File: config.mk
export PLATFORM = asap7
export DESIGN_NAME = cdr_bbpd_voter
export DESIGN_NICKNAME = d
export VERILOG_FILES = /design/src/rtl/cdr_bbpd_voter.sv
export SDC_FILE = /design/constraint.sdc
export NUM_CORES = 1
export LEC_CHECK = 0
export BUFFER_PORTS_ARGS = -buffer_cell BUFx2_ASAP7_75t_R
export CORE_ASPECT_RATIO = 0.6
export CORE_MARGIN = 1
export CORE_UTILIZATION = 58
export CORNER = BC
export DETAILED_ROUTE_END_ITERATION = 10
export PLACE_DENSITY = 0.79
export RECOVER_POWER = 100
export SLEW_MARGIN = 20
export SYNTH_ARGS = -nofsm -noshare
export SYNTH_HDL_FRONTEND = slang
export SYNTH_SLANG_ARGS = --single-unit
export TNS_END_PERCENT = 50
File: constraint.sdc
# times in ps, capacitances in fF
create_clock -name clk -period 360 [get_ports clk]
set_input_delay 90 -clock clk [delete_from_list [all_inputs] [get_ports clk]]
set_output_delay 90 -clock clk [all_outputs]
set_load 2 [all_outputs]
File: src/rtl/cdr_bbpd_voter.sv
// Bang-bang (Alexander) phase detector with optional majority voting over
// VOTE_LEN bit slots; drives registered Up/Dn pulses into the loop filter.
module cdr_bbpd_voter #(
    parameter int VOTE_LEN = 8,
    parameter int THRESH   = 2,
    parameter int NW       = $clog2(VOTE_LEN) + 2
) (
    input  logic          clk,
    input  logic          rst_n,
    input  logic          en,
    input  logic          vote_en,
    input  logic          data_smp,
    input  logic          edge_smp,
    output logic          Up,
    output logic          Dn,
    output logic [NW-1:0] net_dbg
);

    localparam int WW = (VOTE_LEN > 1) ? $clog2(VOTE_LEN) : 1;
    localparam logic [WW-1:0]        WIN_LAST = WW'(VOTE_LEN - 1);
    localparam logic signed [NW-1:0] TH_POS   = NW'(THRESH);
    localparam logic signed [NW-1:0] TH_NEG   = NW'(-THRESH);
    localparam logic signed [NW-1:0] ONE      = NW'(1);

    // sample pipe: A = a_q (previous bit), T = e_q, B = d_q (current bit)
    logic d_q, e_q, a_q;
    logic [1:0] fill;
    logic [WW-1:0] win_cnt;
    logic signed [NW-1:0] acc;
    logic vote_q;

    logic valid, trans, late, early, win_end, vote_chg;
    logic signed [NW-1:0] contrib, net;

    logic up_nxt, dn_nxt;
    logic [1:0] fill_nxt;
    logic [WW-1:0] win_nxt;
    logic signed [NW-1:0] acc_nxt;
    logic [NW-1:0] net_nxt;

    always_comb begin
        valid    = (fill == 2'd2);
        trans    = a_q ^ d_q;
        late     = valid & trans & (e_q == d_q);
        early    = valid & trans & (e_q == a_q);
        contrib  = late ? ONE : (early ? -ONE : '0);
        net      = acc + contrib;
        win_end  = valid && (win_cnt == WIN_LAST);
        vote_chg = vote_en ^ vote_q;
    end

    always_comb begin
        up_nxt   = 1'b0;
        dn_nxt   = 1'b0;
        fill_nxt = fill;
        win_nxt  = win_cnt;
        acc_nxt  = acc;
        net_nxt  = net_dbg;
        if (!en) begin
            fill_nxt = 2'd0;
            win_nxt  = '0;
            acc_nxt  = '0;
        end else begin
            if (fill != 2'd2)
                fill_nxt = fill + 2'd1;
            // a mode switch throws away whatever partial window was in flight
            if (vote_chg) begin
                win_nxt = '0;
                acc_nxt = '0;
            end else if (!vote_en) begin
                up_nxt  = late;
                dn_nxt  = early;
                win_nxt = '0;
                acc_nxt = '0;
            end else if (valid) begin
                if (win_end) begin
                    up_nxt  = (net >= TH_POS);
                    dn_nxt  = (net <= TH_NEG);
                    net_nxt = net;
                    win_nxt = '0;
                    acc_nxt = '0;
                end else begin
                    win_nxt = win_cnt + WW'(1);
                    acc_nxt = net;
                end
            end
        end
    end

    always_ff @(posedge clk or negedge rst_n) begin
        if (!rst_n) begin
            d_q     <= 1'b0;
            e_q     <= 1'b0;
            a_q     <= 1'b0;
            fill    <= 2'd0;
            win_cnt <= '0;
            acc     <= '0;
            vote_q  <= 1'b0;
            Up      <= 1'b0;
            Dn      <= 1'b0;
            net_dbg <= '0;
        end else begin
            if (en) begin
                d_q <= data_smp;
                e_q <= edge_smp;
                a_q <= d_q;
            end
            fill    <= fill_nxt;
            win_cnt <= win_nxt;
            acc     <= acc_nxt;
            vote_q  <= vote_en;
            Up      <= up_nxt;
            Dn      <= dn_nxt;
            net_dbg <= net_nxt;
        end
    end

endmodule

==> metrics.md, run 1 <==
| Metric | Value |
|---|---|
| Sequential cell area fraction in the yosys report | `between 40% and 50%` |
| Max-cap violations | `0` |
| Clock transition at path regs | `roughly 25 ps` |
| Yosys top cell by area | `DFFASRHQNx1` |
| Post-DRT Antenna Nets | `0` |
| Top cells by count, synth | `DFFASRHQNx1 (21), INVx1 (19), NAND2x1 (9)` |
| Core area | `roughly 28 µm²` |
| Worst Skew | `3.923 ps` |
| Final Hold Fails | `0` |
| CP endpoint kind | `flop` |
| Layout Cells excl Fill | `180` |
| Die Area | `56.57 µm²` |
| Largest net degree at the start of global routing | `22` |
| N_diodes | `0` |
| Clock root buffer | `BUFx2` |
| Yosys cell types | `27` |
| WS Path Type | `reg2reg` |
| CP Launch Point | `d_q` |
| Worst setup SP type | `flop` |
| Via density | `between 6 and 7` |
| Vias in the first global route | `~980` |
| Post-Synthesis Cells | `between 100 and 150` |
| Synth Flop Type | `DFFASRHQNx1` |
| Die Y | `roughly 6.2 µm` |
| Slew Viols, Final | `0` |
| PD cells | `~7300 nW/µm²` |
| Fin Setup TNS | `0 ps` |
| Util after Layout | `a little over two thirds` |
| Mean post-synth cell area | `around 0.15 µm²` |
| Fillers | `around 140` |
| Minimum clock period | `between 300 and 400 ps` |
| Peak VDD IR | `approximately 0.0017 V` |
| Routability cong. | `between 0.5 and 0.6` |
| Pleak | `0.01021 µW` |
| Port bufs | `12` |
| GR Util All Layers | `~6.8%` |
| RSZ-0062 raised after global routing | `false` |
| Synthesis Warnings | `1` |
| Most used standard cell by instance count after synthesis | `DFFASRHQNx1` |
| Critical-path cell list | `XOR2x2, AND3x1, AND2x2, FAx1, FAx1, INVx1, NAND3x1, AO33x2, AND3x2` |
| CTS max path bufs | `2` |
| Slew @ Worst Pin | `around 69 ps` |
| H-tree Lvls | `1` |
| Largest cells by area after synthesis | `DFFASRHQNx1 (46%), XOR2x2 (5.5%), INVx1 (4.8%)` |
| Worst setup margin | `roughly 26 ps` |
| DR vias | `between 1000 and 1500` |
| Final number of setup-violating endpoints | `0` |
| Slew HR | `roughly four fifths` |
| Syn-to-layout area delta | `15.61%` |
| Fmax | `2991 MHz` |
| Later-pin clock latency in the skew report | `36 ps` |
| Die X-Extent | `between 9 and 10 µm` |
| Reg2reg setup slack | `about 26 ps` |
| Setup WS pre-CTS | `about 30 ps` |
| CTS resizes | `0` |
| CP endpoint | `Up` |
| Row cnt | `15` |
| Critical Path Fanout Max | `6` |
| TritonCTS buffer count | `3` |
| Reg2reg end | `Up` |
| R2r startpoint | `d_q` |
| Cts hold-fix bufs | `0` |
| First-pass GRT wire length | `460 µm` |
| DRC | `0` |
| Ports | `13` |
| R2r worst-path depth | `9` |
| HPWL Detailed | `213.5 µm` |
| Yosys top cell area share | `between 40% and 50%` |
| Number of instances in the placed design | `around 180` |
| Initial Util | `61.13%` |
| CP max-delay cell | `DFFASRHQNx1` |
| Worst EP arrival | `about 360 ps` |
| Final nets | `159` |
| DRT Wirelength | `about 280 µm` |
| 1st-pass router iterations | `3` |
| Most frequent CP cell | `FAx1` |
| Average wire per standard cell | `between 1.5 and 2 µm` |
| Async SR Flop Fraction | `100.0%` |
| Period utilisation layout | `92.86%` |
| Outcome | `complete, no violations` |
| Global route overflow | `0` |
| Netlist Area Pre-Place | `17.38 µm²` |
| TritonCTS clock tree | `built` |
| Hold Path Class | `reg2reg` |
| 1st-iter DRT viols | `13` |
| Yosys reg bits | `21` |
| Clk sinks | `21` |
| # Post-CTS Setup Buffers | `0` |
| Share of cells above drive strength 1 | `a little under a third` |
| Total power | `~150 µW` |
| Largest stage delay, worst path | `66 ps` |
| Critical Path RT | `between 300 and 400 ps` |
[metrics by stage]
step | hold WS, ps | instance area, µm²
CTS | 46.00 | 20.11
global route | 47.95 | 20.09
global placement | 44.97 | 19.65
finish | 46.52 | 20.09
detailed placement | 45.57 | 19.65
floorplan | 42.88 | 18.25
[area by class of cell]
cell class / count / area [µm²] / share of cell area, %
Tap cell: 30 / 0.8748 / 4.354
Inverter: 20 / 0.9040 / 4.499
Tie cell: 21 / 0.9185 / 4.572
Clock buffer: 4 / 0.4520 / 2.250
Sequential cell: 21 / 7.961 / 39.62
Multi-Input combinational cell: 71 / 8.034 / 39.99
Timing Repair Buffer: 13 / 0.9477 / 4.717
[critical path: cells and delay by family (launching register included)]
kind | cells | cell delay (ps)
AO/OA/AOI/OAI | 1 | 23
XOR/XNOR | 1 | 34
adder cells (fa/ha/maj) | 2 | 90
buffers and inverters | 1 | 22
flip-flops | 1 | 66
AND/OR/NAND/NOR | 4 | 87
[flip-flops by register name, indices dropped and copies added (netlist names)]
signal,flops
acc,5
net_dbg,5
win_cnt,3
fill,2
Dn,1
Up,1
a_q,1
d_q,1
e_q,1
vote_q,1
[routing by layer]
layer,wire length [µm],GRT usage (%)
M3,128,12.50
M6,0,0
M7,0,0
M2,105,16.34
M4,38,3.153
M5,6,1.760
[power by group]
part | leakage, µW | internal [µW] | total, µW | switching (µW)
combinational | 0.00761 | 12.1 | 26.9 | 14.8
clock | 0.000359 | 30.1 | 57.9 | 27.8
sequential | 0.00224 | 58.7 | 62.6 | 3.88
[logic make-up after synthesis]
| logic type | count (synthesis) | synth area share [%] |
|---|---|---|
| buffers and inverters | 24 | 7.718 |
| AO/OA/AOI/OAI | 22 | 14.09 |
| adder cells (fa/ha/maj) | 2 | 2.349 |
| XOR/XNOR | 10 | 9.312 |
| other | 1 | 0.2517 |
| AND/OR/NAND/NOR | 37 | 20.47 |
| flip-flops | 21 | 45.81 |
[how the worst min path moves through the flow]
stage	start	to	slack (ps)	cells after the start
after CTS	acc[1]	acc[1]	46	1
after detailed placement	acc[1]	acc[1]	46	1
after global routing	fill[1]	fill[0]	48	1
after floorplan	acc[1]	acc[1]	43	1
final	acc[1]	acc[1]	47	1
after global placement	acc[1]	acc[1]	45	1
[layout by cell type, fill, tap and decap left out]
master / synthesis / routed
AND2x2: 5 / 5
AND3x1: 7 / 7
AND3x2: 1 / 1
AND4x1: 1 / 1
AO21x1: 6 / 6
AO33x2: 1 / 1
AOI21x1: 1 / 1
BUFx12: 0 / 1
BUFx2: 2 / 16
DFFASRHQNx1: 21 / 21
FAx1: 2 / 2
INVx1: 19 / 19
INVx3: 1 / 1
NAND2x1: 9 / 9
NAND3x1: 2 / 2
NOR2x1: 4 / 4
NOR3x1: 1 / 1
OA21x2: 8 / 8
OAI21x1: 1 / 1
OAI22x1: 5 / 5
OR3x1: 3 / 3
OR3x2: 3 / 3
OR4x2: 1 / 1
TIEHIx1: 1 / 21
XNOR2x1: 1 / 1
XNOR2x2: 3 / 3
XOR2x2: 6 / 6
No activity file was read; power rests on OpenSTA's default activity.
==> run 2: changes to the inputs <==
--- a/config.mk
+++ b/config.mk
@@ -5,6 +5,7 @@
 export SDC_FILE = /design/constraint.sdc
 export NUM_CORES = 1
 export LEC_CHECK = 0
+export ABC_AREA = 1
 export BUFFER_PORTS_ARGS = -buffer_cell BUFx2_ASAP7_75t_R
 export CORE_ASPECT_RATIO = 0.6
 export CORE_MARGIN = 1
==> run 2 against run 1 <==
  * Count of clock-buffer cells in the layout did not move
  * Combinational power rose by 48%
  * Clock skew up 0.13 ps
  * Clock power is 28% lower
  * Synthesized cell count grew 14%
  * Global-route usage down 0.29 points
  * Hold slack improved by 1.5 ps
  * Sequential power up 9.3%
  * Maximum frequency rose by 2.2%
==> metrics.md, run 2 <==
| Metric | Value |
|---|---|
| Outcome | `complete, no violations (unchanged)` |
| Critical-path cell list | `NOR2x1, NOR2x2, NAND2x1, INVx1, FAx1, FAx1, INVx1, AOI21x1, OAI21x1, NOR2x1, AOI21x1, NAND2x1, AOI21x1 (was XOR2x2, AND3x1, AND2x2, FAx1, FAx1, INVx1, NAND3x1, AO33x2, AND3x2)` |
| Ports | `13 (unchanged)` |
| Slew @ Worst Pin | `72.13 ps (was 69.16 ps)` |
| Util after Layout | `71.33% (was 70.67%)` |
| Sw frac | `38.77% (was 31.56%)` |
| Fmax | `3058 MHz (was 2991 MHz)` |
| Most used standard cell by instance count after synthesis | `INVx1 (was DFFASRHQNx1)` |
| Later-pin clock latency in the skew report | `36 ps (about the same)` |
| Worst setup margin | `33.02 ps (was 25.69 ps)` |
| TritonCTS clock tree | `built (unchanged)` |
| Mean post-synth cell area | `0.1360 µm² (was 0.1485 µm²)` |
| PD cells | `7212 nW/µm² (was 7337 nW/µm²)` |
| Die Area | `58.26 µm² (was 56.57 µm²)` |
| Clock root buffer | `BUFx2 (unchanged)` |
| Synth Flop Type | `DFFASRHQNx1 (unchanged)` |
| # Post-CTS Setup Buffers | `0 (unchanged)` |
| Clk sinks | `21 (unchanged)` |
| Die Y | `6.326 µm (was 6.240 µm)` |
| Slew Viols, Final | `0 (unchanged)` |
| Worst Skew | `4.048 ps (was 3.923 ps)` |
| Peak VDD IR | `0.001674 V (was 0.001723 V)` |
| Yosys cell types | `26 (was 27)` |
| Sequential Power Share | `45.7% (was 42.4%)` |
| Yosys top cell by area | `DFFASRHQNx1 (unchanged)` |
| Number of instances in the placed design | `193 (was 176)` |
| Combinational group share of total power | `26.5% (was 18.3%)` |
| Critical Path Fanout Max | `6 (unchanged)` |
| Layout Cells excl Fill | `197 (was 180)` |
| TritonCTS buffer count | `3 (unchanged)` |
| WS Path Type | `reg2reg (unchanged)` |
| Cts hold-fix bufs | `0 (unchanged)` |
| Fillers | `144 (was 143)` |
| Row cnt | `15 (unchanged)` |
| GR Util All Layers | `6.556% (was 6.847%)` |
| Top cells by count, synth | `INVx1 (28), DFFASRHQNx1 (21), NOR2x1 (14) (was DFFASRHQNx1 (21), INVx1 (19), NAND2x1 (9))` |
| Largest cells by area after synthesis | `DFFASRHQNx1 (44%), INVx1 (6.8%), NOR2x1 (6.8%) (was DFFASRHQNx1 (46%), XOR2x2 (5.5%), INVx1 (4.8%))` |
| Async SR Flop Fraction | `100.0% (unchanged)` |
| 1st-pass router iterations | `2 (was 3)` |
| DRT Wirelength | `284 µm (was 279 µm)` |
| Largest regs | `acc x5, net_dbg x5, win_cnt x3 (unchanged)` |
| CTS resizes | `0 (unchanged)` |
| RSZ-0062 raised after global routing | `false (unchanged)` |
| Delay-heaviest family, CP | `adder cells (unchanged)` |
| DR vias | `1190 (was 1116)` |
| Buf/Inv on CP | `2 (was 1)` |
| CP endpoint kind | `flop (unchanged)` |
| Clk pwr share | `27.8% (was 39.3%)` |
| Fin Setup TNS | `0 ps (unchanged)` |
| Netlist Area Pre-Place | `18.09 µm² (was 17.38 µm²)` |
| Die X-Extent | `9.210 µm (was 9.066 µm)` |
| Average wire per standard cell | `1.442 µm (was 1.550 µm)` |
| Max-cap violations | `0 (unchanged)` |
| H-tree Lvls | `1 (unchanged)` |
| Via density | `6.041 (was 6.200)` |
| Share of cells above drive strength 1 | `22.16% (was 30.67%)` |
| Minimum clock period | `327.0 ps (was 334.3 ps)` |
| 1st-iter DRT viols | `14 (was 13)` |
| Period utilisation layout | `90.83% (was 92.86%)` |
| Most frequent CP cell | `AOI21x1 (was FAx1)` |
| Most common cell after layout, fill and taps aside | `INVx1` |
| Largest net degree at the start of global routing | `22 (unchanged)` |
| Most frequent cells in the layout | `INVx1 (28), DFFASRHQNx1 (21), TIEHIx1 (21) (was DFFASRHQNx1 (21), TIEHIx1 (21), INVx1 (19))` |
| Worst setup SP type | `flop (unchanged)` |
| CP max-delay cell | `DFFASRHQNx1 (unchanged)` |
| Synthesis Warnings | `1 (unchanged)` |
| HPWL Detailed | `228.3 µm (was 213.5 µm)` |
| Port bufs | `12 (unchanged)` |
| First-pass GRT wire length | `481 µm (was 460 µm)` |
| Initial Util | `62.21% (was 61.13%)` |
| Core area | `29.09 µm² (was 28.43 µm²)` |
| Int Pwr | `91.60 µW (was 100.9 µW)` |
| Post-DRT Antenna Nets | `0 (unchanged)` |
| Setup WS pre-CTS | `47.59 ps (was 30.31 ps)` |
| N_diodes | `0 (unchanged)` |
| Final Hold Fails | `0 (unchanged)` |
| P_sw | `58.02 µW (was 46.52 µW)` |
| Post-Synthesis Cells | `133 (was 117)` |
| Slew HR | `77.46% (was 78.39%)` |
| Vias in the first global route | `1065 (was 982)` |
| Final number of setup-violating endpoints | `0 (unchanged)` |
| Final nets | `176 (was 159)` |
| Routability cong. | `0.5006 (was 0.5109)` |
| Yosys top cell area share | `44.00% (was 45.81%)` |
| DRC | `0 (unchanged)` |
| Sequential cell area fraction in the yosys report | `44.00% (was 45.81%)` |
| Worst EP arrival | `351 ps (was 358 ps)` |
| Syn-to-layout area delta | `14.66% (was 15.61%)` |
| Clock transition at path regs | `26 ps (was 25 ps)` |
| Hold Path Class | `reg2reg (unchanged)` |
| Pleak | `0.01022 µW (was 0.01021 µW)` |
| WHS | `48.05 ps (was 46.52 ps)` |
| Largest stage delay, worst path | `67 ps (was 66 ps)` |
| Yosys reg bits | `21 (unchanged)` |
| Global route overflow | `0 (unchanged)` |
| Critical Path RT | `384 ps (about the same)` |
| CTS max path bufs | `2 (unchanged)` |
-- run 2: tightest hold or removal path, cell delays in order, from the launching register on --
cell and delay, ps:
DFFASRHQNx1 41, INVx1 8, NOR2x1 8, AOI21x1 6
-- run 2: metal layers --
metal | vias to the layer above | wire, µm | GRT usage [%]
M6 | 0 | 0 | 0
M2 | 639 | 106 | 15.10
M1 | 457 | - | -
M5 | 0 | 12 | 2.806
M7 | - | 0 | 0
M3 | 81 | 129 | 11.67
M4 | 13 | 36 | 2.909
-- run 2: final timing paths --
path	from	end	slack [ps]	depth (start not counted)
worst min register to register	net_dbg[4]	net_dbg[4]	48	3
max in group asynchronous	rst_n	a_q	285	1
worst min-delay path	net_dbg[4]	net_dbg[4]	48	3
worst max-delay path	d_q	Dn	33	13
min in group asynchronous	rst_n	win_cnt[1]	59	1
worst max register to register	d_q	Dn	33	13
-- run 2: metrics by stage --
| step | cell area [µm²] | power (µW) |
|---|---|---|
| 2_1_floorplan | 18.97 | 104.6 |
| 3_3_place_gp | 20.51 | 109.5 |
| 3_5_place_dp | 20.51 | 110.3 |
| 4_1_cts | 20.81 | 150.7 |
| 5_1_grt | 20.75 | 155.6 |
| 6_report | 20.75 | 149.6 |
-- run 2: area by class of cell --
class	instances	area [µm²]	share of cell area [%]
multi-input cells	79	8.456	40.76
flip-flops and latches	21	7.961	38.37
inverters	29	1.283	6.184
repair buffers	13	0.9623	4.638
tie cells	21	0.9185	4.427
well taps	30	0.8748	4.216
clock buffers	4	0.2916	1.405
-- run 2: logic make-up after synthesis --
| logic type | Yosys count | share of synthesized area [%] |
|---|---|---|
| other | 1 | 0.2417 |
| AOI/OAI and AO/OA | 28 | 16.44 |
| buffers and inverters | 32 | 8.703 |
| DFF | 21 | 44.00 |
| xor gates and xnor gates | 5 | 4.512 |
| adders and majority gates | 2 | 2.256 |
| and+or+nand+nor | 44 | 23.85 |
-- run 2: power by group through the flow --
stage	clock [µW]	sequential [µW]	combinational (µW)
after floorplan	0	68.8	35.7
after global placement	0	70.1	39.4
after detailed placement	0	70.3	39.9
after CTS	42.1	68.5	40.0
after global routing	44.9	69.0	41.8
final	41.5	68.4	39.7
==> run 3: changes to the inputs <==
==> constraint.sdc (replaced) <==
# times in ps, capacitances in fF
create_clock -name clk -period 370 [get_ports clk]
set_input_delay 92.5 -clock clk [delete_from_list [all_inputs] [get_ports clk]]
set_output_delay 92.5 -clock clk [all_outputs]
set_load 2 [all_outputs]
==> run 3 against run 2 <==
  * Clock skew up 0.061 ps
  * Setup slack worse by 3.5 ps
  * Flip-flop and latch count unchanged
  * Global-route usage up 0.31 points
  * Non-clock buffer count down 1
  * Count of clock-buffer cells in the layout unchanged
  * Final area down 0.42%
  * Total power down 3.2%
  * Via count down 1.4%
  * Highest routed layer unchanged
==> metrics.md, run 3 (synthesis gave the netlist of run 2 again) <==
| Metric | Value |
|---|---|
| 1st-pass router iterations | `2 (unchanged)` |
| Slew @ Worst Pin | `72.11 ps (was 72.13 ps)` |
| P_sw | `56.17 µW (was 58.02 µW)` |
| Buf/Inv on CP | `2 (unchanged)` |
| WHS | `48.65 ps (was 48.05 ps)` |
| Largest regs | `acc x5, net_dbg x5, win_cnt x3 (unchanged)` |
| Cts hold-fix bufs | `0 (unchanged)` |
| Critical-path cell list | `NOR2x1, NOR2x1, NAND2x2, INVx1, FAx1, FAx1, INVx1, AOI21x1, OAI21x1, NOR2x1, AOI21x1, NAND2x1, AOI21x1 (was NOR2x1, NOR2x2, NAND2x1, INVx1, FAx1, FAx1, INVx1, AOI21x1, OAI21x1, NOR2x1, AOI21x1, NAND2x1, AOI21x1)` |
| CTS max path bufs | `2 (unchanged)` |
| Initial Util | `62.21% (unchanged)` |
| Die Y | `6.326 µm (unchanged)` |
| Via density | `5.985 (was 6.041)` |
| Sequential Power Share | `46.1% (was 45.7%)` |
| N_diodes | `0 (unchanged)` |
| Ports | `13 (unchanged)` |
| Row cnt | `15 (unchanged)` |
| Clock root buffer | `BUFx2 (unchanged)` |
| CP endpoint kind | `flop (unchanged)` |
| Sw frac | `38.78% (was 38.77%)` |
| Pleak | `0.01014 µW (was 0.01022 µW)` |
| Worst Skew | `4.110 ps (was 4.048 ps)` |
| Share of cells above drive strength 1 | `21.69% (was 22.16%)` |
| H-tree Lvls | `1 (unchanged)` |
| Reg2reg setup slack | `29 ps (was 33 ps)` |
| Global route overflow | `0 (unchanged)` |
| RSZ-0062 raised after global routing | `false (unchanged)` |
| Largest net degree at the start of global routing | `22 (unchanged)` |
| Slew Viols, Final | `0 (unchanged)` |
| Largest stage delay, worst path | `68 ps (was 67 ps)` |
| DR vias | `1173 (was 1190)` |
| Average wire per standard cell | `1.510 µm (was 1.442 µm)` |
| Worst setup SP type | `flop (unchanged)` |
| 1st-iter DRT viols | `16 (was 14)` |
| HPWL Detailed | `241.5 µm (was 228.3 µm)` |
| Peak VDD IR | `0.001502 V (was 0.001674 V)` |
| Final number of setup-violating endpoints | `0 (unchanged)` |
| Vias in the first global route | `1139 (was 1065)` |
| Slew HR | `77.46% (about the same)` |
| Fin Setup TNS | `0 ps (unchanged)` |
| M3 Wirelength | `136 µm (was 129 µm)` |
| WL M2 | `110 µm (was 106 µm)` |
| Syn-to-layout area delta | `14.18% (was 14.66%)` |
| Core area | `29.09 µm² (unchanged)` |
| Worst Hold Path EP | `net_dbg[4] (unchanged)` |
| Critical Path Fanout Max | `6 (unchanged)` |
| TritonCTS buffer count | `3 (unchanged)` |
| R2r startpoint | `d_q (unchanged)` |
| Period utilisation layout | `92.03% (was 90.83%)` |
| Hold depth | `3 (unchanged)` |
| Port bufs | `12 (unchanged)` |
| Reg2reg end | `Dn (unchanged)` |
| GR Util All Layers | `6.863% (was 6.556%)` |
| Die Area | `58.26 µm² (unchanged)` |
| TritonCTS clock tree | `built (unchanged)` |
| Worst EP arrival | `365 ps (was 351 ps)` |
| DR WL M4 | `38 µm (was 36 µm)` |
| WS Path Type | `reg2reg (unchanged)` |
| Die X-Extent | `9.210 µm (unchanged)` |
| CP max-delay cell | `DFFASRHQNx1 (unchanged)` |
| Post-DRT Antenna Nets | `0 (unchanged)` |
| Critical Path RT | `394 ps (was 384 ps)` |
| Int Pwr | `88.67 µW (was 91.60 µW)` |
| Minimum clock period | `340.5 ps (was 327.0 ps)` |
| Most common cell after layout, fill and taps aside | `INVx1 (unchanged)` |
| PD cells | `7011 nW/µm² (was 7212 nW/µm²)` |
| # Post-CTS Setup Buffers | `0 (unchanged)` |
| Clk sinks | `21 (unchanged)` |
| Routability cong. | `0.5017 (was 0.5006)` |
| Final Hold Fails | `0 (unchanged)` |
| Max-cap violations | `0 (unchanged)` |
| Dpl cell area | `20.43 µm² (was 20.51 µm²)` |
| CTS resizes | `0 (unchanged)` |
| DRT Wirelength | `296 µm (was 284 µm)` |
| Combinational group share of total power | `26.5% (about the same)` |
| Final nets | `175 (was 176)` |
| Cell area after layout | `20.66 µm² (was 20.75 µm²)` |
| Later-pin clock latency in the skew report | `35 ps (was 36 ps)` |
| Hold Path Class | `reg2reg (unchanged)` |
| Outcome | `complete, no violations (unchanged)` |
| Clock transition at path regs | `26 ps (about the same)` |
| Delay-heaviest family, CP | `adder cells (unchanged)` |
| Most frequent cells in the layout | `INVx1 (28), DFFASRHQNx1 (21), TIEHIx1 (21) (unchanged)` |
| R2r worst-path depth | `13 (unchanged)` |
| DRC | `0 (unchanged)` |
| Fmax | `2937 MHz (was 3058 MHz)` |
| Worst hold start | `net_dbg[4] (unchanged)` |
| Clk pwr share | `27.4% (was 27.8%)` |
| First-pass GRT wire length | `514 µm (was 481 µm)` |
[run 3: changes by cell type in the layout (fill, tap and decap cells not counted)]
cell and change:
BUFx3 -1, NAND2x1 -1, NAND2x2 +1, NOR2x1 +1, NOR2x2 -1
[run 3: tightest hold or removal path: cells and delay by family (launching register included)]
kind,cells,cell delay (ps)
flip-flops,1,41
buffers and inverters,1,8
AND/OR/NAND/NOR,1,8
AO/OA/AOI/OAI,1,6
[run 3: routing by layer]
layer  up-vias  share of wire, %  track usage (%)
M1         454                 -                -
M2         626                37            16.35
M3          82                46            12.60
M4          11                13            2.493
M5           0               3.7            2.363
M6           0                 0                0
M7           -                 0                0
[run 3: area by class of cell]
class | count | area, µm²
repair buffers | 12 | 0.8748
clock buffers | 4 | 0.2916
multi-input cells | 79 | 8.456
tie cells | 21 | 0.9185
inverters | 29 | 1.283
well taps | 30 | 0.8748
flip-flops and latches | 21 | 7.961
fillers | 162 | 8.427
[run 3: worst max path at each step]
stage / to / depth (start not counted) / slack, ps / start
3_5_place_dp: Dn / 13 / 40 / d_q
4_1_cts: Dn / 13 / 37 / d_q
3_3_place_gp: Dn / 13 / 49 / d_q
6_report: Dn / 13 / 29 / d_q
2_1_floorplan: Dn / 14 / 65 / fill[1]
5_1_grt: Dn / 13 / 14 / d_q
[run 3: power by group through the flow]
| stage | Clock, µW | Sequential [µW] | Combinational [µW] |
|---|---|---|---|
| 2_1_floorplan | 0 | 67.0 | 34.8 |
| 3_3_place_gp | 0 | 68.3 | 37.8 |
| 3_5_place_dp | 0 | 68.5 | 38.5 |
| 4_1_cts | 41.0 | 66.7 | 38.7 |
| 5_1_grt | 42.6 | 67.1 | 40.1 |
| 6_report | 39.7 | 66.7 | 38.4 |
[run 3: per-stage QoR]
step	instances	worst slack (ps)	power [µW]	utilization [%]
after floorplan	153	64.95	101.7	-
after detailed placement	192	39.64	107.0	70.23
after global routing	196	13.70	149.8	71.03
final	196	29.49	144.9	71.03
after CTS	196	37.50	146.3	71.23
after global placement	192	49.32	106.1	70.23
